This design was run with a modified .lib file in place of the original IHP SG13G2 PDK's. Gate delays, capacitances and power were changed (see the excerpt below), so these are not the results of the original IHP SG13G2. The PDK's .lef, .gds and wire RC files are unchanged.

--- config.mk ---
export PLATFORM = ihp-sg13g2
export DESIGN_NAME = rs232_tx_arbiter
export DESIGN_NICKNAME = d
export VERILOG_FILES = /design/src/rtl/rs232_pkg.sv /design/src/rtl/rs232_tx_arbiter_rr_arbiter.sv /design/src/rtl/rs232_tx_arbiter.sv
export SDC_FILE = /design/constraint.sdc
export NUM_CORES = 1
export LEC_CHECK = 0
export BUFFER_PORTS_ARGS = -buffer_cell sg13g2_buf_2
export CORE_MARGIN = 20
export CORE_UTILIZATION = 46
export DETAILED_ROUTE_END_ITERATION = 10
export LIB_FILES = /design/modified/sg13g2_stdcell_typ_1p20V_25C.lib
export MAX_ROUTING_LAYER = Metal4
export PLACE_DENSITY = 0.76
export SLEW_MARGIN = 0
export SYNTH_ARGS = -nofsm -noshare
export SYNTH_HDL_FRONTEND = slang
export SYNTH_SLANG_ARGS = --single-unit
--- constraint.sdc ---
create_clock -name clk -period 0.8 [get_ports clk]
set_input_delay 0.16 -clock clk [delete_from_list [all_inputs] [get_ports clk]]
set_output_delay 0.16 -clock clk [all_outputs]
set_load 0.005 [all_outputs]
--- src/rtl/rs232_pkg.sv ---
// Shared types and helpers for the RS-232 transmit arbiter.
// Other arbiter files pull these in with import rs232_pkg::*.
package rs232_pkg;

  localparam int BYTE_W = 8;

  typedef enum logic {
    IDLE,
    OWN
  } state_e;

  // Grants never exceed 8 requesters, so a fixed 8-bit one-hot input covers every N.
  function automatic logic [2:0] onehot_to_idx(input logic [7:0] oh);
    logic [2:0] idx;
    idx = '0;
    for (int i = 0; i < 8; i++) begin
      if (oh[i]) idx = 3'(i);
    end
    return idx;
  endfunction

endpackage

--- src/rtl/rs232_tx_arbiter_rr_arbiter.sv ---
// Combinational round-robin pick: first asserted request at or after ptr_i, wrapping modulo N.
module rr_arbiter #(
  parameter int N     = 4,
  parameter int PTR_W = $clog2(N)
) (
  input  logic [N-1:0]     req_i,
  input  logic [PTR_W-1:0] ptr_i,
  output logic [N-1:0]     pick_o,
  output logic             any_req_o
);

  logic [2*N-1:0] req_dbl;
  logic [N-1:0]   req_rot;
  logic [N-1:0]   pick_rot;
  logic [2*N-1:0] pick_dbl;

  // Rotate so ptr sits at bit 0, isolate the lowest set bit, then rotate back.
  always_comb begin
    req_dbl  = {req_i, req_i} >> ptr_i;
    req_rot  = req_dbl[N-1:0];
    pick_rot = req_rot & (-req_rot);
    pick_dbl = {pick_rot, pick_rot} << ptr_i;
    pick_o   = pick_dbl[2*N-1:N];
  end

  assign any_req_o = |req_i;

endmodule

--- src/rtl/rs232_tx_arbiter.sv ---
// Round-robin sharing of one rs232_send transmitter between N byte-stream requesters,
// with atomic packets (capped at MAX_BURST bytes per grant) and a one-byte holding register.
module rs232_tx_arbiter
  import rs232_pkg::*;
#(
  parameter int N         = 4,
  parameter int MAX_BURST = 16
) (
  input  logic                  clk,
  input  logic                  rst_n,
  input  logic [N-1:0]          req_valid,
  input  logic [BYTE_W*N-1:0]   req_data,
  input  logic [N-1:0]          req_last,
  output logic [N-1:0]          req_ready,
  output logic [BYTE_W-1:0]     tx_byte,
  output logic                  tx_en,
  input  logic                  tx_data_clk,
  output logic [N-1:0]          grant,
  output logic                  busy
);

  localparam int PTR_W = $clog2(N);

  state_e            state_q, state_d;
  logic [N-1:0]      grant_q, grant_d;
  logic [PTR_W-1:0]  ptr_q, ptr_d;
  logic [7:0]        burst_q, burst_d;
  logic [BYTE_W-1:0] hold_byte_q, hold_byte_d;
  logic              hold_valid_q, hold_valid_d;
  logic              release_q, release_d;
  logic              dc_q;

  logic [N-1:0]      pick;
  logic              any_req;
  logic              fall;
  logic              accept;
  logic              sel_last;
  logic [BYTE_W-1:0] sel_data;
  logic [2:0]        grant_idx;
  logic [PTR_W-1:0]  next_ptr;
  logic [7:0]        burst_inc;

  rr_arbiter #(
    .N     (N),
    .PTR_W (PTR_W)
  ) u_rr_arbiter (
    .req_i     (req_valid),
    .ptr_i     (ptr_q),
    .pick_o    (pick),
    .any_req_o (any_req)
  );

  assign req_ready = (state_q == OWN && !hold_valid_q) ? grant_q : '0;
  assign accept    = |(req_valid & req_ready);
  assign sel_last  = |(req_last & grant_q);
  assign fall      = dc_q & ~tx_data_clk;
  assign burst_inc = burst_q + 8'd1;
  assign grant_idx = onehot_to_idx(8'(grant_q));
  assign next_ptr  = (int'(grant_idx) >= N - 1) ? '0 : PTR_W'(int'(grant_idx) + 1);

  always_comb begin
    sel_data = '0;
    for (int i = 0; i < N; i++) begin
      if (grant_q[i]) sel_data = req_data[i*BYTE_W +: BYTE_W];
    end
  end

  // Accept and consume are mutually exclusive: one needs the holding register empty, the other full.
  always_comb begin
    state_d      = state_q;
    grant_d      = grant_q;
    ptr_d        = ptr_q;
    burst_d      = burst_q;
    hold_byte_d  = hold_byte_q;
    hold_valid_d = hold_valid_q;
    release_d    = release_q;
    case (state_q)
      IDLE: begin
        if (any_req) begin
          state_d = OWN;
          grant_d = pick;
          burst_d = '0;
        end
      end
      OWN: begin
        if (accept) begin
          hold_byte_d  = sel_data;
          hold_valid_d = 1'b1;
          burst_d      = burst_inc;
          if (sel_last || burst_inc == 8'(MAX_BURST)) release_d = 1'b1;
        end
        if (fall && hold_valid_q) begin
          hold_valid_d = 1'b0;
          if (release_q) begin
            grant_d   = '0;
            ptr_d     = next_ptr;
            state_d   = IDLE;
            release_d = 1'b0;
          end
        end
      end
      default: state_d = IDLE;
    endcase
  end

  always_ff @(posedge clk or negedge rst_n) begin
    if (!rst_n) begin
      state_q      <= IDLE;
      grant_q      <= '0;
      ptr_q        <= '0;
      burst_q      <= '0;
      hold_byte_q  <= '0;
      hold_valid_q <= 1'b0;
      release_q    <= 1'b0;
      dc_q         <= 1'b0;
    end else begin
      state_q      <= state_d;
      grant_q      <= grant_d;
      ptr_q        <= ptr_d;
      burst_q      <= burst_d;
      hold_byte_q  <= hold_byte_d;
      hold_valid_q <= hold_valid_d;
      release_q    <= release_d;
      dc_q         <= tx_data_clk;
    end
  end

  assign tx_en   = hold_valid_q;
  assign tx_byte = hold_byte_q;
  assign grant   = grant_q;
  assign busy    = (state_q == OWN) | hold_valid_q;

endmodule

--- ihp-sg13g2_excerpts/config.mk ---
# Some lines of ihp-sg13g2/config.mk
# The design's config.mk overrides what is set with ?=.
export DONT_USE_CELLS += \
sg13g2_lgcp_1 \
sg13g2_sighold \
sg13g2_slgcp_1 \
sg13g2_dfrbp_2
export IO_PLACER_V ?= Metal2
export IO_PLACER_H ?= Metal3
export CORE_MARGIN ?= 17.5
export PLACE_DENSITY ?= 0.65
export MIN_ROUTING_LAYER    ?= Metal2
export MAX_ROUTING_LAYER    ?= Metal5
--- ihp-sg13g2_excerpts/tech.lef ---
# Some lines of ihp-sg13g2/lef/sg13g2_tech.lef
LAYER Metal1
  TYPE ROUTING ;
  DIRECTION HORIZONTAL ;
  PITCH 0.42 ;
  WIDTH 0.16 ;
END Metal1
LAYER Metal2
  TYPE ROUTING ;
  DIRECTION VERTICAL ;
  PITCH 0.48 ;
  WIDTH 0.20 ;
END Metal2
LAYER Metal3
  TYPE ROUTING ;
  DIRECTION HORIZONTAL ;
  PITCH 0.42 ;
  WIDTH 0.20 ;
END Metal3
LAYER Metal4
  TYPE ROUTING ;
  DIRECTION VERTICAL ;
  PITCH 0.48 ;
  WIDTH 0.20 ;
END Metal4
LAYER Metal5
  TYPE ROUTING ;
  DIRECTION HORIZONTAL ;
  PITCH 0.42 ;
  WIDTH 0.20 ;
END Metal5
# Some lines of ihp-sg13g2/lef/sg13g2_stdcell.lef
SITE CoreSite
  CLASS CORE ;
  SIZE 0.48 BY 3.78 ;
END CoreSite
--- ihp-sg13g2_excerpts/setRC.tcl ---
# Some lines of ihp-sg13g2/setRC.tcl
# kohm/um and pF/um, for estimates until the routed wires are extracted.
set_layer_rc -layer Metal2 -resistance 2.53519E-03 -capacitance 1.69121E-04
set_layer_rc -layer Metal3 -resistance 1.54329E-03 -capacitance 1.82832E-04
set_layer_rc -layer Metal4 -resistance 6.31424E-04 -capacitance 1.66454E-04
set_layer_rc -layer Metal5 -resistance 6.84051E-04 -capacitance 8.57431E-05
set_wire_rc -signal -resistance 2.07259E-03 -capacitance 1.73072E-04
set_wire_rc -clock -resistance 2.48603E-03 -capacitance 1.44812E-04
--- ihp-sg13g2_excerpts/modified/cells.lib ---
/* Modified .lib (not the original IHP SG13G2 values) */
/* Excerpt of the modified library that the flow read. Cells: for some kinds of gate, the type with
   the most instances after synthesis (run 1). It also covers part of the worst setup path after
   layout (run 1). Delay tables are given for some arcs of that path, cut to the rows and columns
   near its slews and loads. The other tables are samples, cut to their first index points.
   Everything else is left out. */
/* /design/modified/sg13g2_stdcell_typ_1p20V_25C.lib (modified) */
library (sg13g2_stdcell_typ_1p20V_25C) {
  delay_model : table_lookup;
  capacitive_load_unit (1,pf);
  leakage_power_unit : "1pW";
  time_unit : "1ns";
  voltage_unit : "1V";
  input_threshold_pct_fall : 50;
  input_threshold_pct_rise : 50;
  nom_voltage : 1.2;
  output_threshold_pct_fall : 50;
  output_threshold_pct_rise : 50;
  slew_lower_threshold_pct_fall : 20;
  slew_lower_threshold_pct_rise : 20;
  slew_upper_threshold_pct_fall : 80;
  slew_upper_threshold_pct_rise : 80;
  power_lut_template (POWER_7x7ds1) {
    variable_1 : input_transition_time;
    variable_2 : total_output_net_capacitance;
  }
  lu_table_template (TIMING_DELAY_7x7ds1) {
    variable_1 : input_net_transition;
    variable_2 : total_output_net_capacitance;
  }
  power_lut_template (passive_POWER_7x1ds1) {
    variable_1 : input_transition_time;
  }
  cell (sg13g2_a21oi_1) {
    area : 9.072;
    cell_leakage_power : 160.268;
    pin (Y) {
      direction : "output";
      function : "!((A1*A2)+B1)";
      max_capacitance : 0.3;
      timing () {
        related_pin : "A1";
        timing_sense : negative_unate;
        timing_type : combinational;
        cell_rise (TIMING_DELAY_7x7ds1) {
          index_1 ("0.0186, 0.0966, 0.174");
          index_2 ("0.001, 0.0234, 0.039");
          values ( \
            "0.0304916, 0.116157, 0.174678", \
            "0.0472211, 0.137255, 0.196052", \
            "0.0563788, 0.154994, 0.214539" \
          );
        }
      }
      internal_power () {
        related_pin : "B1";
        rise_power (POWER_7x7ds1) {
          index_1 ("0.0186, 0.0966, 0.174");
          index_2 ("0.001, 0.0234");
          values ( \
            "0.00286621, 0.00343808", \
            "0.00279024, 0.00312001", \
            "0.00298706, 0.00302218" \
          );
        }
      }
    }
    pin (A1) {
      direction : "input";
      capacitance : 0.00271253;
      rise_capacitance : 0.00268733;
      fall_capacitance : 0.00273773;
    }
    pin (A2) {
      direction : "input";
      capacitance : 0.00274454;
      rise_capacitance : 0.00278624;
      fall_capacitance : 0.00270284;
    }
    pin (B1) {
      direction : "input";
      capacitance : 0.00259046;
      rise_capacitance : 0.00265392;
      fall_capacitance : 0.00252701;
    }
  }
  cell (sg13g2_and2_1) {
    area : 9.072;
    cell_leakage_power : 115.592;
    pin (X) {
      direction : "output";
      function : "(A*B)";
      max_capacitance : 0.3;
      timing () {
        related_pin : "A";
        timing_sense : positive_unate;
        timing_type : combinational;
        cell_rise (TIMING_DELAY_7x7ds1) {
          index_1 ("0.0186, 0.0966");
          index_2 ("0.001, 0.0234");
          values ( \
            "0.0404415, 0.0824", \
            "0.0600772, 0.102629" \
          );
        }
      }
    }
    pin (A) {
      direction : "input";
      capacitance : 0.0020849;
      rise_capacitance : 0.00208638;
      fall_capacitance : 0.00208341;
    }
    pin (B) {
      direction : "input";
      capacitance : 0.00207962;
      rise_capacitance : 0.00212339;
      fall_capacitance : 0.00203585;
    }
  }
  cell (sg13g2_buf_1) {
    area : 7.2576;
    cell_leakage_power : 143.412;
    pin (X) {
      direction : "output";
      function : "A";
      max_capacitance : 0.3;
    }
    pin (A) {
      direction : "input";
      capacitance : 0.00237656;
      rise_capacitance : 0.00240737;
      fall_capacitance : 0.00234575;
    }
  }
  cell (sg13g2_buf_2) {
    area : 9.072;
    pin (X) {
      direction : "output";
      function : "A";
      max_capacitance : 0.6;
      timing () {
        related_pin : "A";
        timing_sense : positive_unate;
        timing_type : combinational;
        cell_rise (TIMING_DELAY_7x7ds1) {
          index_1 ("0.0186, 0.0966");
          index_2 ("0.001, 0.0468");
          values ( \
            "0.0521435, 0.117368", \
            "0.0869628, 0.153192" \
          );
        }
      }
    }
    pin (A) {
      direction : "input";
      capacitance : 0.00275022;
      rise_capacitance : 0.00279615;
      fall_capacitance : 0.0027043;
    }
  }
  cell (sg13g2_dfrbpq_1) {
    area : 48.9888;
    cell_leakage_power : 520.726;
    pin (Q) {
      direction : "output";
      function : "IQ";
      max_capacitance : 0.3;
    }
    pin (CLK) {
      direction : "input";
      capacitance : 0.00238192;
      rise_capacitance : 0.00255364;
      fall_capacitance : 0.00218159;
      internal_power () {
        rise_power (passive_POWER_7x1ds1) {
          index_1 ("0.0186, 0.0966");
          values ( \
            "0.0109363, 0.0105539" \
          );
        }
      }
    }
    pin (D) {
      direction : "input";
      capacitance : 0.00122087;
      rise_capacitance : 0.0012122;
      fall_capacitance : 0.00122956;
    }
    pin (RESET_B) {
      direction : "input";
      capacitance : 0.00437453;
      rise_capacitance : 0.00438307;
      fall_capacitance : 0.00436741;
    }
    ff (IQ,IQN) {
      clear : "RESET_B'";
      clocked_on : "CLK";
      next_state : "D";
    }
  }
  cell (sg13g2_dfrbpq_2) {
    area : 50.8032;
    pin (Q) {
      direction : "output";
      function : "IQ";
      max_capacitance : 0.6;
      timing () {
        related_pin : "CLK";
        timing_sense : non_unate;
        timing_type : rising_edge;
        cell_rise (TIMING_DELAY_7x7ds1) {
          index_1 ("0.0186, 0.0966, 0.174");
          index_2 ("0.001, 0.0468, 0.078");
          values ( \
            "0.162455, 0.232068, 0.27432", \
            "0.198877, 0.268481, 0.310702", \
            "0.223794, 0.293382, 0.335563" \
          );
        }
      }
    }
    pin (CLK) {
      direction : "input";
      capacitance : 0.00238999;
      rise_capacitance : 0.002562;
      fall_capacitance : 0.00218931;
    }
    pin (D) {
      direction : "input";
      capacitance : 0.00122402;
      rise_capacitance : 0.00121546;
      fall_capacitance : 0.00123259;
    }
    pin (RESET_B) {
      direction : "input";
      capacitance : 0.00441242;
      rise_capacitance : 0.00442133;
      fall_capacitance : 0.004405;
    }
    ff (IQ,IQN) {
      clear : "RESET_B'";
      clocked_on : "CLK";
      next_state : "D";
    }
  }
  cell (sg13g2_inv_1) {
    area : 5.4432;
    cell_leakage_power : 74.9738;
    pin (Y) {
      direction : "output";
      function : "!(A)";
      max_capacitance : 0.3;
      timing () {
        related_pin : "A";
        timing_sense : negative_unate;
        timing_type : combinational;
        cell_rise (TIMING_DELAY_7x7ds1) {
          index_1 ("0.0186, 0.0966");
          index_2 ("0.001, 0.0234");
          values ( \
            "0.0205647, 0.0848969", \
            "0.0398334, 0.127379" \
          );
        }
      }
    }
    pin (A) {
      direction : "input";
      capacitance : 0.00260938;
      rise_capacitance : 0.00265647;
      fall_capacitance : 0.0025623;
    }
  }
  cell (sg13g2_mux2_1) {
    area : 18.144;
    cell_leakage_power : 238.949;
    pin (X) {
      direction : "output";
      function : "(!S*A0)+(S*A1)";
      max_capacitance : 0.3;
      timing () {
        related_pin : "A0";
        timing_sense : positive_unate;
        timing_type : combinational;
        cell_rise (TIMING_DELAY_7x7ds1) {
          index_1 ("0.0186, 0.0966, 0.174");
          index_2 ("0.001, 0.0234, 0.039");
          values ( \
            "0.0482127, 0.0913093, 0.118398", \
            "0.0698852, 0.113185, 0.140333", \
            "0.0846331, 0.128478, 0.155713" \
          );
        }
      }
    }
    pin (A0) {
      direction : "input";
      capacitance : 0.00244688;
      rise_capacitance : 0.00248425;
      fall_capacitance : 0.00240951;
    }
    pin (A1) {
      direction : "input";
      capacitance : 0.00253846;
      rise_capacitance : 0.00257567;
      fall_capacitance : 0.00250124;
    }
    pin (S) {
      direction : "input";
      capacitance : 0.00444427;
      rise_capacitance : 0.004485;
      fall_capacitance : 0.00440355;
    }
  }
  cell (sg13g2_nand3_1) {
    area : 9.072;
    cell_leakage_power : 150.83;
    pin (Y) {
      direction : "output";
      function : "!(A*B*C)";
      max_capacitance : 0.3;
      timing () {
        related_pin : "A";
        timing_sense : negative_unate;
        timing_type : combinational;
        cell_rise (TIMING_DELAY_7x7ds1) {
          index_1 ("0.0186, 0.0966, 0.174");
          index_2 ("0.001, 0.0234, 0.039");
          values ( \
            "0.0189578, 0.0661465, 0.0981432", \
            "0.0364777, 0.0979523, 0.130978", \
            "0.0451715, 0.123227, 0.160058" \
          );
        }
      }
    }
    pin (A) {
      direction : "input";
      capacitance : 0.00305256;
      rise_capacitance : 0.00309068;
      fall_capacitance : 0.00301443;
    }
    pin (B) {
      direction : "input";
      capacitance : 0.00319006;
      rise_capacitance : 0.0033018;
      fall_capacitance : 0.00307831;
    }
    pin (C) {
      direction : "input";
      capacitance : 0.00315792;
      rise_capacitance : 0.00328627;
      fall_capacitance : 0.00302958;
    }
  }
  cell (sg13g2_nor2_1) {
    area : 7.2576;
    cell_leakage_power : 110.288;
    pin (Y) {
      direction : "output";
      function : "!(A+B)";
      max_capacitance : 0.3;
    }
    pin (A) {
      direction : "input";
      capacitance : 0.00364882;
      rise_capacitance : 0.00361462;
      fall_capacitance : 0.00368302;
    }
    pin (B) {
      direction : "input";
      capacitance : 0.00350287;
      rise_capacitance : 0.00359132;
      fall_capacitance : 0.00341441;
    }
  }
  cell (sg13g2_nor2b_2) {
    area : 12.7008;
    pin (Y) {
      direction : "output";
      function : "!(A+!B_N)";
      max_capacitance : 0.6;
      timing () {
        related_pin : "B_N";
        timing_sense : positive_unate;
        timing_type : combinational;
        cell_rise (TIMING_DELAY_7x7ds1) {
          index_1 ("0.0186, 0.0966");
          index_2 ("0.001, 0.0468");
          values ( \
            "0.0816996, 0.222541", \
            "0.121247, 0.262212" \
          );
        }
      }
    }
    pin (A) {
      direction : "input";
      capacitance : 0.00680598;
      rise_capacitance : 0.00699358;
      fall_capacitance : 0.0066184;
    }
    pin (B_N) {
      direction : "input";
      capacitance : 0.00321656;
      rise_capacitance : 0.00327002;
      fall_capacitance : 0.0031631;
    }
  }
  cell (sg13g2_o21ai_1) {
    area : 9.072;
    cell_leakage_power : 205.157;
    pin (Y) {
      direction : "output";
      function : "!((A1+A2)*B1)";
      max_capacitance : 0.3;
      timing () {
        related_pin : "A1";
        timing_sense : negative_unate;
        timing_type : combinational;
        cell_rise (TIMING_DELAY_7x7ds1) {
          index_1 ("0.0186, 0.0966, 0.174");
          index_2 ("0.001, 0.0234, 0.039");
          values ( \
            "0.0461206, 0.154303, 0.228379", \
            "0.0657903, 0.176662, 0.250934", \
            "0.07858, 0.195798, 0.270341" \
          );
        }
      }
    }
    pin (A1) {
      direction : "input";
      capacitance : 0.00279839;
      rise_capacitance : 0.00287527;
      fall_capacitance : 0.0027215;
    }
    pin (A2) {
      direction : "input";
      capacitance : 0.0027727;
      rise_capacitance : 0.00292786;
      fall_capacitance : 0.00261754;
    }
    pin (B1) {
      direction : "input";
      capacitance : 0.00266399;
      rise_capacitance : 0.00273868;
      fall_capacitance : 0.0025893;
    }
  }
  cell (sg13g2_or3_1) {
    area : 12.7008;
    cell_leakage_power : 124.361;
    pin (X) {
      direction : "output";
      function : "(A+B+C)";
      max_capacitance : 0.3;
      timing () {
        related_pin : "A";
        timing_sense : positive_unate;
        timing_type : combinational;
        cell_rise (TIMING_DELAY_7x7ds1) {
          index_1 ("0.0186, 0.0966");
          index_2 ("0.001, 0.0234");
          values ( \
            "0.060683, 0.124265", \
            "0.0991155, 0.163068" \
          );
        }
      }
      internal_power () {
        related_pin : "C";
        rise_power (POWER_7x7ds1) {
          index_1 ("0.0186, 0.0966");
          index_2 ("0.001, 0.0234");
          values ( \
            "0.00868978, 0.00938515", \
            "0.0082634, 0.00878159" \
          );
        }
      }
    }
    pin (A) {
      direction : "input";
      capacitance : 0.00300931;
      rise_capacitance : 0.00302158;
      fall_capacitance : 0.00299705;
    }
    pin (B) {
      direction : "input";
      capacitance : 0.00293205;
      rise_capacitance : 0.00297468;
      fall_capacitance : 0.00288942;
    }
    pin (C) {
      direction : "input";
      capacitance : 0.00278757;
      rise_capacitance : 0.00289929;
      fall_capacitance : 0.00267586;
    }
  }
}
# results with the modified .lib
The excerpt's cells in the synthesized netlist (run 1)
cells by type
  library cell                   count  area of all instances (um^2)
  dfrbpq_1                       26     1273.7
  inv_1                          20     108.9
  a21oi_1                        16     145.2
  nor2_1                         14     101.6
  o21ai_1                        12     108.9
  or3_1                          9      114.3
  nand3_1                        9      81.6
  and2_1                         7      63.5
  buf_1                          5      36.3
  mux2_1                         4      72.6
  nor2b_2                        2      25.4
  buf_2                          2      18.1
  types not in the excerpt (17)  56     641.7
  total                          182    2791.8

Slew, load and delay along the final worst setup path (run 1)
Extracted parasitics: loads include the wires, and delays are computed at the effective capacitance, not at the whole load.

launch
  kind = register to output
  clock arrival at the launching flip-flop = 0.1749 ns

arc by arc
  library cell  arc       edges         wire delay to the input (ns)  input transition (ns)  fanout  output load (pF)  arc delay (ns)
  dfrbpq_2      CLK to Q  rise to rise  0.0000                        0.0384                 4       0.0271            0.2112
  nor2b_2       B_N to Y  rise to rise  0.0003                        0.0643                 4       0.0102            0.1332
  and2_1        A to X    rise to rise  0.0001                        0.0634                 1       0.0036            0.0566
  buf_2         A to X    rise to rise  0.0000                        0.0180                 1       0.0080            0.0618

end of the path
  arrival = 0.6383 ns
  data required time = 0.6400 ns
  slack = 0.0017 ns

# results with the modified .lib
==> impl_metrics.csv, run 1 <==
group,metric,value,unit
status,status,"complete, no violations",
sta,setup_viol,0,
pwr,power_per_cell_area,1570,mW/mm2
logic_synthesis,total_of_warnings_raised_by_yosys,1,
worst_hold_path,worst_min_delay_path_category,"in2reg",
drt,metal2_length,4120,um
clocking,clk-insertion-delay-late,180,ps
finish,flow.area_growth_from_synthesis,34.0,%
finish,num-nets-final,326,
drt,drt-wirelength-per-cell,25.2,um
finish,layout.cells.most_common,"buf_2",
worst_hold_path,timing.hold.worst_path_depth,1,
logic_synthesis,postSynthCellCount,182,
global_routing,grtUsageTotal,9.86,%
finish,layout.cell_area.non_filler,0.00374,mm2
clocking,clkTransAtPathRegs,40,ps
drt,wl_metal4,281,um
worst_setup_path,timing.critical_path.cells,"nor2b_2 > and2_1 > buf_2",
pwr,leakagePower,135,nW
global_routing,grt_antenna_before_repair,0,
drt,detail_route.wirelength,7120,um
floorplan,dieWidth,118,um
finish,antenna_cells,0,
drt,avgViaCountPerCell,5.96,
drt,metal3_length,2730,um
logic_synthesis,cell_area_after_synthesis,0.00279,mm2
sta,hold_violations,0,
worst_setup_path,crit_path_start_kind,"flop",
worst_setup_path,crit_path_end_kind,"output pin",
worst_setup_path,crit_path_start,"state_q",
floorplan,initial_core_util,50.3,%
worst_setup_path,path_class,"reg2out",
sta,drv_fanout,0,
clocking,ctsHtreeMaxLevel,2,
placement,hpwlAfterDp,5720,um
placement,place.gp.congestion,0.701,
floorplan,tapCellCount,0,
worst_setup_path,worst_r2r_path_depth,6,
logic_synthesis,synth.avg_cell_area,15.3,um2
finish,layout.filler_cells,281,
clocking,cts_bufs_inserted,5,
pwr,p_clk_share,10.7,%
floorplan,io_pins,61,
global_routing,grt_pass1_vias,1642,
floorplan,die_y,118,um
sta,grt_setup_unrepaired,"true",
worst_setup_path,cp_data_required_time,640,ps
run,maxCapViolations,0,
clocking,clk_path_buf_depth,2,
drt,antenna_violating_nets_post_route,0,
pwr,ir_drop,0.0190,V
global_routing,grt_start_max_net_pins,9,
pwr,pwr-share-comb,44.4,%
worst_hold_path,timing.hold.worst.start,"tx_data_clk",
global_routing,overflow,0,
worst_setup_path,start_of_the_worst_register_to_register_path,"grant[2]",
logic_synthesis,synth.distinct_cells,29,
logic_synthesis,yosys_register_bits,26,
placement,placedInstanceArea,0.00353,mm2
pwr,switching_share_of_total_power,26.2,%
logic_synthesis,synth_flop_cell,"dfrbpq_1",
sta,layout_min_cycle_time,798,ps
logic_synthesis,ys_seq_area_share,45.6,%
clocking,tritoncts,"done",
placement,buffers_on_ports,60,
floorplan,floorplan_die_area,0.0139,mm2
sta,final_max_tran_viols,0,
sta,postLayoutSetupSlackWorst,1.71,ps
sta,worst_clock_skew,6.92,ps
worst_setup_path,slowest_delay,210,ps
pwr,netSwitchingPower,1.54,mW
clocking,ctsRootBufferMaster,"buf_4",
finish,area_taken_by_multi_input_logic_gates,0.00133,mm2
floorplan,placement_rows,19,
sta,max_slew_margin,91.5,%
worst_setup_path,crit_path_max_fanout,4,
finish,share_of_cells_above_drive_strength_1,31.4,%
drt,routed-via-count,1688,
sta,finalCritPeriodShare,99.8,%
drt,drc,0,
pwr,internal-power,4.33,mW
worst_setup_path,cp_max_stage_cell,"dfrbpq_2",
sta,fmaxAchievable,1250,MHz
finish,layout.cells.most_common_list,"buf_2, buf_1, inv_1, dfrbpq_1, a21oi_1",
worst_setup_path,cp_data_arrival_time,640,ps
drt,drt-pass1-iter-count,4,
finish,regArea,0.00128,mm2
clocking,clock_sinks,26,
logic_synthesis,post_synth_net_total,225,
drt,first_iter_violations,102,
placement,dp_slack,-70.0,ps
floorplan,placeable_core_region,0.00555,mm2
sta,max_slew.worst_pin.slew,212,ps
global_routing,global_route_wire_length_before_repair,10900,um
pwr,flop_pwr_share,44.9,%
==> stage by stage <==
| stage | instances | TNS [ps] | total power, mW | util (%) | hold slack (ps) |
|---|---|---|---|---|---|
| floorplan | 182 | 0 | 3.95 | - | 191 |
| global placement | 269 | -66.8 | 4.99 | 63.6 | 253 |
| detailed placement | 269 | -749 | 5.02 | 63.6 | 256 |
| CTS | 278 | 0 | 5.77 | 66.2 | 71.3 |
| global route | 283 | -243 | 6.21 | 67.4 | 61.4 |
| finish | 283 | 0 | 5.87 | 67.4 | 74.4 |
==> power groups by stage <==
stage | combinational (mW) | sequential [mW] | clock [mW]
floorplan | 1.34 | 2.60 | 0
global placement | 2.37 | 2.61 | 0
detailed placement | 2.39 | 2.62 | 0
CTS | 2.50 | 2.62 | 0.645
global route | 2.84 | 2.67 | 0.689
finish | 2.60 | 2.64 | 0.630
==> synth_stat cells (all sizes together) (4+ instances only) <==
cell     n  area, um2
nor2    15        112
or2      4       38.1
buf      9       92.5
o21ai   12        109
a21oi   16        145
nand3    9       81.6
a221oi   8        116
a21o     4       50.8
a22oi   15        163
and2     7       63.5
inv     20        109
nand2b   4       36.3
dfrbpq  26       1270
nor2b    4       43.5
or3      9        114
mux2     4       72.6
nand2    7       50.8
==> timing repair <==
action / 4_1_cts / 5_1_grt
setup endpoints to repair: 7 / 19
pin swaps: 0 / 28
setup buffers: 2 / 6
hold buffers: 0 / 0
gates resized for setup: 11 / 7
==> metal layers <==
layer   vias up  global-route usage [%]  part of all wire, %
Metal1      873                       -                    -
Metal5        -                       -                    0
Metal4        0                       0                  3.9
Metal2      760                    19.3                   58
Metal3       55                    10.2                   38
==> critical path: cells and delay by family, from the launching register on <==
kind	cells	cell delay, ps
and+or+nand+nor	2	190
DFF	1	210
buffers and inverters	1	60
==> final timing paths <==
| check | endpoint | slack, ps |
|---|---|---|
| hold / removal | dc_q | 70 |
| setup reg to reg | tx_byte[5] | 30 |
| setup / recovery | req_ready[3] | 2 |
| max in group asynchronous | burst_q[1] | 400 |
| hold reg to reg | tx_byte[4] | 270 |
| min in group asynchronous | burst_q[4] | 180 |
==> logic make-up (layout without fill, tap and decap cells) <==
kind of cell           after synthesis  after routing  share of synthesized area, %
AO/OA/AOI/OAI                       55             55                          20.9
buffers and inverters               29            130                          7.21
flip-flops                          26             26                          45.6
multiplexers                         4              4                          2.60
AND/OR/NAND/NOR                     68             68                          23.7
==> registers in the layout (all words and copies together), names as in the netlist <==
register,count
dc_q,1
ptr_q,2
burst_q,8
release_q,1
tx_byte,8
grant,4
tx_en,1
state_q,1
==> layout make-up <==
type                    instances  area share, %
flip-flops and latches         26           34.3
inverters                      20           3.06
clock inverters                 2          0.291
repair buffers                103           24.9
multi-input cells             127           35.5
clock buffers                   5           1.94
No activity file was read; power rests on OpenSTA's default activity.
==> run 2: changes to the inputs <==
--- a/config.mk
+++ b/config.mk
@@ -12,7 +12,7 @@
 export LIB_FILES = /design/modified/sg13g2_stdcell_typ_1p20V_25C.lib
 export MAX_ROUTING_LAYER = Metal4
 export PLACE_DENSITY = 0.76
-export SLEW_MARGIN = 0
+export SETUP_SLACK_MARGIN = 0.15
 export SYNTH_ARGS = -nofsm -noshare
 export SYNTH_HDL_FRONTEND = slang
 export SYNTH_SLANG_ARGS = --single-unit
==> constraint.sdc (replaced) <==
create_clock -name clk -period 0.8 [get_ports clk]
set_input_delay 0.2 -clock clk [delete_from_list [all_inputs] [get_ports clk]]
set_output_delay 0.2 -clock clk [all_outputs]
set_load 0.005 [all_outputs]
# results with the modified .lib
==> impl_metrics.csv, run 2 (synthesis gave the netlist of run 1 again) <==
group,metric,value,unit
pwr,ir_drop,0.0149,V
finish,layout.cells.most_common_list,"buf_2, buf_1, inv_1, dfrbpq_1, buf_8",
finish,num-nets-final,342,
floorplan,io_pins,61,
sta,setup_viol,18,
worst_setup_path,crit_path_end_kind,"output pin",
placement,hpwlAfterDp,5480,um
status,violations_in_the_final_reports,"setup timing",
clocking,clock_sinks,26,
worst_setup_path,slowest_delay,190,ps
finish,share_of_cells_above_drive_strength_1,40.7,%
worst_setup_path,path_class,"reg2out",
global_routing,grtUsageTotal,10.3,%
sta,drv_fanout,0,
worst_setup_path,cp_max_stage_cell,"dfrbpq_2",
worst_setup_path,timing.critical_path.cells,"nand2b_1 > buf_2 > nor2_2 > buf_2",
placement,place.gp.congestion,0.697,
status,status,"finished with violations",
worst_setup_path,cp_data_arrival_time,650,ps
floorplan,placeable_core_region,0.00555,mm2
drt,routed-via-count,1778,
clocking,ctsRootBufferMaster,"buf_4",
clocking,clk-insertion-delay-late,190,ps
pwr,leakagePower,130,nW
sta,worst_clock_skew,7.45,ps
global_routing,grt_pass1_vias,1709,
worst_setup_path,critical_path_most_common_cell,"buf_2",
worst_setup_path,cp_data_required_time,600,ps
floorplan,placement_rows,19,
worst_setup_path,crit_path_start_kind,"flop",
sta,hold_violations,0,
drt,wl_metal4,378,um
finish,flow.area_growth_from_synthesis,49.2,%
drt,drc,0,
global_routing,overflow,0,
sta,fmaxAchievable,1170,MHz
sta,max_slew_margin,91.3,%
finish,layout.filler_cells,236,
drt,metal3_length,2900,um
floorplan,tapCellCount,0,
worst_setup_path,crit_path_max_fanout,3,
placement,placedInstanceArea,0.00362,mm2
sta,grt_setup_unrepaired,"true",
drt,drt-wirelength-per-cell,25.1,um
clocking,cts_bufs_inserted,5,
finish,layout.cells.most_common,"buf_2",
placement,dp_slack,-113,ps
finish,antenna_cells,0,
drt,avgViaCountPerCell,5.93,
placement,buffers_on_ports,60,
sta,layout_min_cycle_time,852,ps
floorplan,floorplan_die_area,0.0139,mm2
sta,postLayoutSetupSlackWorst,-51.8,ps
clocking,tritoncts,"done",
pwr,power_per_cell_area,1660,mW/mm2
floorplan,initial_core_util,50.3,%
finish,postLayoutCoreUtil,75.1,%
drt,metal2_length,4250,um
global_routing,global_route_wire_length_before_repair,11300,um
drt,antenna_violating_nets_post_route,0,
sta,final.setup.tns,-485,ps
run,maxCapViolations,0,
clocking,clkTransAtPathRegs,40,ps
drt,first_iter_violations,118,
drt,detail_route.wirelength,7530,um
sta,max_slew.worst_pin.slew,218,ps
global_routing,grt_start_max_net_pins,9,
sta,final_max_tran_viols,0,
global_routing,grt_antenna_before_repair,0,
drt,drt-pass1-iter-count,4,
worst_hold_path,worst_min_delay_path_category,"in2reg",
sta,finalCritPeriodShare,106,%
pwr,p_total,6.91,mW
clocking,ctsHtreeMaxLevel,2,
clocking,clk_path_buf_depth,2,
clocking,postCtsHoldBufs,0,
floorplan,dieWidth,118,um
finish,layout.cell_area.non_filler,0.00417,mm2
floorplan,die_y,118,um
run 2: report_power, final:
group	total (mW)	internal [mW]	switching, mW
Combinational	3.63	2.35	1.28
Sequential	2.61	2.41	0.199
Clock	0.668	0.395	0.274
run 2: metal layers:
| metal | GRT usage (%) | vias to the layer above | part of all wire, % |
|---|---|---|---|
| Metal4 | 0.0683 | 0 | 5.0 |
| Metal2 | 20.5 | 795 | 56 |
| Metal3 | 10.4 | 74 | 39 |
| Metal1 | - | 909 | - |
| Metal5 | - | - | 0 |
run 2: worst paths after layout:
path	start	endpoint	slack (ps)	cells after the start
hold reg to reg	tx_byte[4]	tx_byte[4]	270	2
min in group asynchronous	rst_n	state_q	240	1
setup / recovery	state_q	req_ready[2]	-50	4
max in group asynchronous	rst_n	burst_q[0]	360	2
hold / removal	tx_data_clk	dc_q	120	1
setup reg to reg	state_q	burst_q[2]	-40	7
run 2: timing repair:
item	CTS	global route
gates resized for setup	28	11
pin swaps	19	7
setup buffers	19	7
setup endpoints to repair	37	43
run 2: stage by stage:
stage / std cells / hold WS, ps
after floorplan: 182 / 231
after global placement: 266 / 254
after detailed placement: 266 / 257
after CTS: 293 / 109
after global routing: 300 / 97.6
final: 300 / 115
run 2: final cells by class:
cell class                 count  area [um2]  area share [%]
clock buffer                   6        79.8            1.92
timing repair buffer         119        1290            30.9
multi-input combinational    127        1390            33.4
clock inverter                 2        10.9           0.261
sequential                    26        1280            30.8
inverter                      20         109            2.61
run 2: critical path, delay by kind of cell, from the launching register on:
| kind | cells | cell delay [ps] |
|---|---|---|
| buf+inv | 2 | 160 |
| flops | 1 | 190 |
| simple gates | 2 | 110 |
